--- config.mk ---
export PLATFORM = ihp-sg13g2
export DESIGN_NAME = ddr3_pattern_gen
export DESIGN_NICKNAME = d
export VERILOG_FILES = /design/src/rtl/ddr3_test_pkg.sv /design/src/rtl/ddr3_pattern_gen.sv
export SDC_FILE = /design/constraint.sdc
export NUM_CORES = 1
export LEC_CHECK = 0
export ABC_CLOCK_PERIOD_IN_PS = 990
export BUFFER_PORTS_ARGS = -buffer_cell sg13g2_buf_2
export CAP_MARGIN = 20
export CORE_AREA = 22 22 85 88
export CTS_BUF_LIST = sg13g2_buf_4
export DETAILED_ROUTE_END_ITERATION = 12
export DIE_AREA = 0 0 107 110
export PLACE_DENSITY = 0.71
export SLEW_MARGIN = 20
export SYNTH_ARGS = -nofsm -noshare
export SYNTH_HDL_FRONTEND = slang
export SYNTH_SLANG_ARGS = --single-unit
--- constraint.sdc ---
create_clock -name clk_i -period 0.99 [get_ports clk_i]
set_input_delay 0.099 -clock clk_i [delete_from_list [all_inputs] [get_ports clk_i]]
set_output_delay 0.099 -clock clk_i [all_outputs]
set_load 0.02 [all_outputs]
--- src/rtl/ddr3_test_pkg.sv ---
// ddr3_test_pkg: shared constants for the DDR3 loopback traffic checker.
//   - controller main_state codes that accept a write word / read request
//   - checker FSM state encoding
//   - LFSR seed and feedback tap mask (taps 16,14,13,11, right-shift form)
package ddr3_test_pkg;

  localparam int unsigned CTRL_STATE_WRITE_DATA = 8;
  localparam int unsigned CTRL_STATE_READ_DATA  = 11;

  localparam logic [1:0] ST_IDLE   = 2'd0;
  localparam logic [1:0] ST_WRITE  = 2'd1;
  localparam logic [1:0] ST_READ   = 2'd2;
  localparam logic [1:0] ST_FINISH = 2'd3;

  localparam logic [15:0] LFSR_SEED     = 16'hACE1;
  // Bits 0,2,3,5 of a right-shifting register correspond to taps 16,14,13,11.
  localparam logic [15:0] LFSR_TAP_MASK = 16'h002D;

endpackage

--- src/rtl/ddr3_pattern_gen.sv ---
// ddr3_pattern_gen: test data pattern source, one word per step.
//   clk_i, reset_i : clock, synchronous active-high reset (value -> 0)
//   load_i         : load the first pattern word (has priority over step_i)
//   step_i         : advance to the next pattern word
//   value_o        : current pattern word
// Macro LOOPBACK_LFSR_PATTERN_EN selects the Fibonacci LFSR sequence seeded
// with LFSR_SEED; otherwise the sequence is 1, 2, 3, ... (word i = i + 1).
module ddr3_pattern_gen
  import ddr3_test_pkg::*;
#(
  parameter int unsigned DQ_BITWIDTH = 16
) (
  input  logic                   clk_i,
  input  logic                   reset_i,
  input  logic                   load_i,
  input  logic                   step_i,
  output logic [DQ_BITWIDTH-1:0] value_o
);

  logic [DQ_BITWIDTH-1:0] value_q, value_d;
  logic [DQ_BITWIDTH-1:0] first_w, next_w;

`ifdef LOOPBACK_LFSR_PATTERN_EN
  localparam logic [DQ_BITWIDTH-1:0] TAPS = DQ_BITWIDTH'(LFSR_TAP_MASK);
  assign first_w = DQ_BITWIDTH'(LFSR_SEED);
  assign next_w  = {^(value_q & TAPS), value_q[DQ_BITWIDTH-1:1]};
`else
  assign first_w = DQ_BITWIDTH'(1);
  assign next_w  = value_q + DQ_BITWIDTH'(1);
`endif

  always_comb begin
    value_d = value_q;
    if (load_i)      value_d = first_w;
    else if (step_i) value_d = next_w;
  end

  always_ff @(posedge clk_i) begin
    if (reset_i) value_q <= '0;
    else         value_q <= value_d;
  end

  assign value_o = value_q;

endmodule

==> results of run 1 <==
==> cell usage after synthesis <==
cell and n:
and4_1 1, nor3_2 1, xor2_1 4, a21oi_1 3, nand4_1 3, nand3b_1 2
o21ai_1 3, nand2b_1 1, a21o_1 1, nor3_1 2, buf_1 2, xnor2_1 6
nand3_1 7, nor4_1 4, tiehi 1, or2_1 2, nor2_2 1, inv_1 4
dfrbpq_1 16, nand2_1 8, nor2_1 14, buf_4 1
==> worst min-delay path by stage <==
| stage | from | end | slack [ps] | cells after the start |
|---|---|---|---|---|
| 5_1_grt | reset_i | value_o[0] | 50 | 2 |
| 2_1_floorplan | reset_i | value_o[0] | 150 | 1 |
| 3_3_place_gp | reset_i | value_o[0] | 240 | 2 |
| 4_1_cts | reset_i | value_o[0] | 40 | 2 |
| 6_report | reset_i | value_o[0] | 50 | 2 |
| 3_5_place_dp | reset_i | value_o[0] | 240 | 2 |
==> final cells by class <==
| cell class | count | share of cell area (%) |
|---|---|---|
| clock buffer | 5 | 3.74 |
| inverter | 4 | 1.12 |
| multi-input combinational | 63 | 33.7 |
| sequential | 16 | 40.4 |
| tie | 16 | 5.98 |
| timing repair buffer | 34 | 15.0 |
==> layer usage <==
metal,global-route usage (%),vias up
Metal1,-,395
Metal3,4.65,8
Metal4,0,0
Metal5,0,-
Metal2,9.11,265
==> cell families (layout without fill, tap and decap cells) <==
family                 Yosys count  in the layout  synth area share, %
AO/OA/AOI/OAI                    7              7                 4.58
AND/OR/NAND/NOR                 46             46                 28.1
flip-flops                      16             16                 53.5
buffers and inverters            7             43                 3.47
XOR/XNOR                        10             10                 9.90
other                            1             16                0.495
==> worst reg2reg max path, stage by stage (launching register included) <==
cell	delay, ps
dfrbpq_1	180
nand4_1	110
buf_2	130
nor4_1	230
nand3_1	120
o21ai_1	50
==> what timing repair did <==
| item | in CTS | in global routing |
|---|---|---|
| gates resized for setup | 0 | 6 |
| endpoints found under the setup margin | 0 | 8 |
| setup buffers | 0 | 2 |
==> metrics by stage <==
step	hold slack, ps	setup slack, ps	utilization (%)
after floorplan	155	15.5	-
after global placement	239	73.4	44.9
after detailed placement	239	44.1	44.9
after CTS	44.2	32.2	46.7
after global routing	48.8	-44.3	48.0
final	50.8	46.2	48.0
==> where the power goes <==
group,internal [mW],switching [mW]
clock network,0.184,0.135
registers,0.879,0.00120
logic,0.0121,0.0269
total,1.08,0.163
==> impl_metrics.json, run 1 <==
{
  "finalNonFillerCells": 138,
  "wl_metal2_um": 1480,
  "ys_seq_area_share_pct": 53.5,
  "io_buffers": 19,
  "register_area_um2": 784,
  "setup_viol": 0,
  "ys_types": 22,
  "synth_area_leader_cell": "dfrbpq_1",
  "cts_made_buffers": 5,
  "cpLargestDelayFamily": "simple AND/OR/NAND/NOR gates",
  "die_h_um": 110,
  "worstPathCellList": "nand4_1 > buf_2 > nor4_1 > nand3_1 > o21ai_1",
  "drive_gt1_share_pct": 23.9,
  "rsz0062_at_grt": "yes",
  "cp.arrival_ps": 1000,
  "power_density_mw_per_mm2": 638,
  "antenna_cells": 0,
  "layout_common_cells": "buf_2 (21), dfrbpq_1 (16), tiehi (16)",
  "die_w_um": 107,
  "final_common_cell": "buf_2",
  "synth_cells": 87,
  "r2r_end": "value_o[14]",
  "synth_area_mm2": 0.00147,
  "cts_tree": "built",
  "dp_cells": 131,
  "timing.final.hold_violations": 0,
  "largest_reg_flops": 16,
  "power_mw": 1.24,
  "ys_seq_elements": 16,
  "initial_core_util_pct": 36.3,
  "synth_top_area_share_pct": 53.5,
  "grt.total_usage_pct": 3.32,
  "finalCriticalPeriod_ps": 944,
  "clockBufferDepth": 2,
  "p_leak_nw": 136,
  "fillers": 250,
  "wl_metal4_um": 51,
  "critical_path_required_ps": 1040,
  "crit_slowest_cell": "nor4_1",
  "drt_iter0_markers": 23,
  "clock.fmax_mhz": 1060,
  "relSlewSlack_pct": 91.7,
  "crit_fanout": 7,
  "crit_path_start": "value_o[1]",
  "antenna_left": 0,
  "core_area_mm2": 0.00404,
  "ys_top_cells_by_area": "dfrbpq_1 (53%), nor2_1 (6.9%), xnor2_1 (5.9%), nand3_1 (4.3%), nand2_1 (4.0%)",
  "htree_levels": 2,
  "fin_area_mm2": 0.00194,
  "r2r_slack_ps": 50,
  "viasPerCell": 4.84,
  "criticalPathCategory": "reg -> reg",
  "vias": 668,
  "hold_class": "in -> reg",
  "clk-insertion-delay-late_ps": 180,
  "multi_input_area_um2": 655,
  "area_delta_synth_final_pct": 32.4,
  "well_tap_count": 0,
  "layout.nets": 144,
  "timing.rr.start": "value_o[1]",
  "cp_num_cells": 5,
  "worstRegToRegCells": 5,
  "gp_congestion": 0.488,
  "grt_max_degree": 9,
  "cts-root-buf": "buf_4",
  "ir_drop_mv": 4.00,
  "io_pins": 20,
  "outcome": "finished clean",
  "antenna_found_initial": 0,
  "endpoint": "value_o[14]",
  "fin_tns_setup_ps": 0,
  "grt_overflow": 0,
  "drc_errors": 0,
  "first_pass_iters": 4,
  "yosysWarnings": 1,
  "crit_path_start_kind": "flop",
  "rows": 17,
  "dieArea_mm2": 0.0118,
  "drv_fanout": 0,
  "postCtsHoldBufs": 0,
  "endpoint_kind": "flop",
  "drt-wirelength-per-cell_um": 18.4,
  "clk_transition_reported_paths_ps": 40,
  "wl_metal3_um": 1020,
  "highest_layer": "Metal4",
  "cap_violations": 0,
  "fin_skew_ps": 3.16,
  "post-route-period-util_pct": 95.3,
  "path_buf_inv": 1,
  "slew_viol_final": 0,
  "synth.avg_cell_area_um2": 16.9,
  "dp_hpwl_um": 2050,
  "tightest_slew_ps": 207,
  "grt_first_pass_wirelength_um": 3980,
  "wirelength_um": 2540,
  "dpl_cell_area_mm2": 0.00182,
  "first_global_vias": 672,
  "critPathMaxStageDelay_ps": 230,
  "cts.sinks": 16
}
No activity file was read; power rests on OpenSTA's default activity.
==> inputs of run 2 (changes only) <==
- PLACE_DENSITY: 0.71 -> default
- PLACE_DENSITY_LB_ADDON: default -> 0.05
==> run 2 against run 1 <==
Clock skew decreased by 0.66 ps. Highest routed layer unchanged. Clock-buffer cell count is the same. Final cell count grew 1.4%. Clock power up 4%. Critical endpoint is now value_o[13]. Non-clock buffer count grew 2. Core utilization is 0.45 points higher. First-iteration DRC count is 4.3% higher. Global-route usage up 0.11 points. Worst setup slack better by 2.6 ps. Critical path type unchanged.
==> impl_metrics.json, run 2 (synthesis results as in run 1) <==
{
  "outcome": "finished clean",
  "crit_slowest_cell": "dfrbpq_1",
  "drt_iter0_markers": 24,
  "cts_made_buffers": 5,
  "post-route-period-util_pct": 95.1,
  "drv_fanout": 0,
  "clk-insertion-delay-late_ps": 180,
  "viasPerCell": 4.85,
  "p_leak_nw": 131,
  "path_buf_inv": 2,
  "io_buffers": 19,
  "fillers": 269,
  "io_pins": 20,
  "finalCriticalPeriod_ps": 941,
  "crit_path_start_kind": "flop",
  "hold_class": "in -> reg",
  "timing.rr.start": "value_o[8]",
  "hold_end": "value_o[0]",
  "wl_metal3_um": 1210,
  "fin_tns_setup_ps": 0,
  "clockBufferDepth": 2,
  "rsz0062_at_grt": "yes",
  "hp-start": "reset_i",
  "cp.arrival_ps": 1000,
  "setup_ws_ps": 48.8,
  "first_global_vias": 698,
  "power_density_mw_per_mm2": 638,
  "critical_path_required_ps": 1050,
  "cts-root-buf": "buf_4",
  "cap_violations": 0,
  "worstPathCellList": "nand4_1 > buf_2 > buf_4 > nor4_1 > nand3b_1 > o21ai_1",
  "layout.nets": 146,
  "postCtsHoldBufs": 0,
  "rows": 17,
  "vias": 679,
  "crit_path_start": "value_o[8]",
  "drc_errors": 0,
  "dieArea_mm2": 0.0118,
  "antenna_left": 0,
  "cpLargestDelayFamily": "simple AND/OR/NAND/NOR gates",
  "power_mw": 1.25,
  "clock.fmax_mhz": 1060,
  "dp_hpwl_um": 2020,
  "endpoint_kind": "flop",
  "die_w_um": 107,
  "grt_overflow": 0,
  "wirelength_um": 2550,
  "hold_depth": 2,
  "core_area_mm2": 0.00404,
  "clk_transition_reported_paths_ps": 40,
  "setup_viol": 0,
  "layout_common_cells": "buf_2 (20), dfrbpq_1 (16), tiehi (16)",
  "critPathMaxStageDelay_ps": 190,
  "crit_fanout": 3,
  "r2r_end": "value_o[13]",
  "gp_congestion": 0.501,
  "dpl_cell_area_mm2": 0.00184,
  "worst_hold_slack_ps": 48.6,
  "worstRegToRegCells": 6,
  "die_h_um": 110,
  "wl_metal2_um": 1300,
  "relSlewSlack_pct": 92.6,
  "criticalPathCategory": "reg -> reg",
  "cts.sinks": 16,
  "area_delta_synth_final_pct": 33.7,
  "well_tap_count": 0,
  "wl_metal4_um": 44,
  "ir_drop_mv": 3.49,
  "largest_reg_flops": 16,
  "r2r_slack_ps": 50,
  "grt.total_usage_pct": 3.42,
  "drt-wirelength-per-cell_um": 18.2,
  "first_pass_iters": 4,
  "grt_max_degree": 9,
  "antenna_cells": 0,
  "postLayoutCoreUtil_pct": 48.5,
  "timing.final.hold_violations": 0,
  "grt_first_pass_wirelength_um": 4130,
  "fin_area_mm2": 0.00196,
  "antenna_found_initial": 0,
  "cts_tree": "built",
  "final_common_cell": "buf_2",
  "drive_gt1_share_pct": 22.9,
  "dp_cells": 134,
  "tightest_slew_ps": 186,
  "initial_core_util_pct": 36.3,
  "fin_skew_ps": 2.51,
  "pre_cts_ws_ps": 35.2,
  "htree_levels": 2,
  "slew_viol_final": 0,
  "finalNonFillerCells": 140
}
[run 2: cell types whose count changed in the layout (fill, tap and decap cells not counted), sizes merged]
cell  before  now
buf       39   41
[run 2: worst reg2reg max path, stage by stage (launching register included)]
cell      delay (ps)
dfrbpq_1         190
nand4_1          120
buf_2            110
buf_4             80
nor4_1           150
nand3b_1         130
o21ai_1           50
[run 2: how the worst max path moves through the flow]
stage	to	slack [ps]	cells after the start
floorplan	value_o[12]	20	5
global placement	value_o[14]	40	5
detailed placement	value_o[14]	40	5
CTS	value_o[14]	20	5
global route	value_o[11]	-20	5
finish	value_o[13]	50	6
[run 2: layout make-up]
cell class | instances | area, um^2 | share of cell area [%]
Timing Repair Buffer | 36 | 319 | 16.3
Tie cell | 16 | 116 | 5.93
Clock buffer | 5 | 72.6 | 3.70
Sequential cell | 16 | 784 | 40.0
Multi-Input combinational cell | 63 | 646 | 33.0
Inverter | 4 | 21.8 | 1.11
[run 2: metal layers]
metal,vias up,share of wire [%],track usage [%]
Metal3,8,48,6.15
Metal1,399,-,-
Metal4,0,1.7,0
Metal2,272,51,7.68
Metal5,-,0,0
[run 2: power by group]
group,switching [mW],internal [mW]
clock network,0.148,0.185
logic,0.0270,0.0121
registers,0.00114,0.878
[run 2: what timing repair did]
action | in CTS | in global routing
gates resized for setup | 0 | 5
setup buffers | 0 | 1
endpoints found under the setup margin | 0 | 5
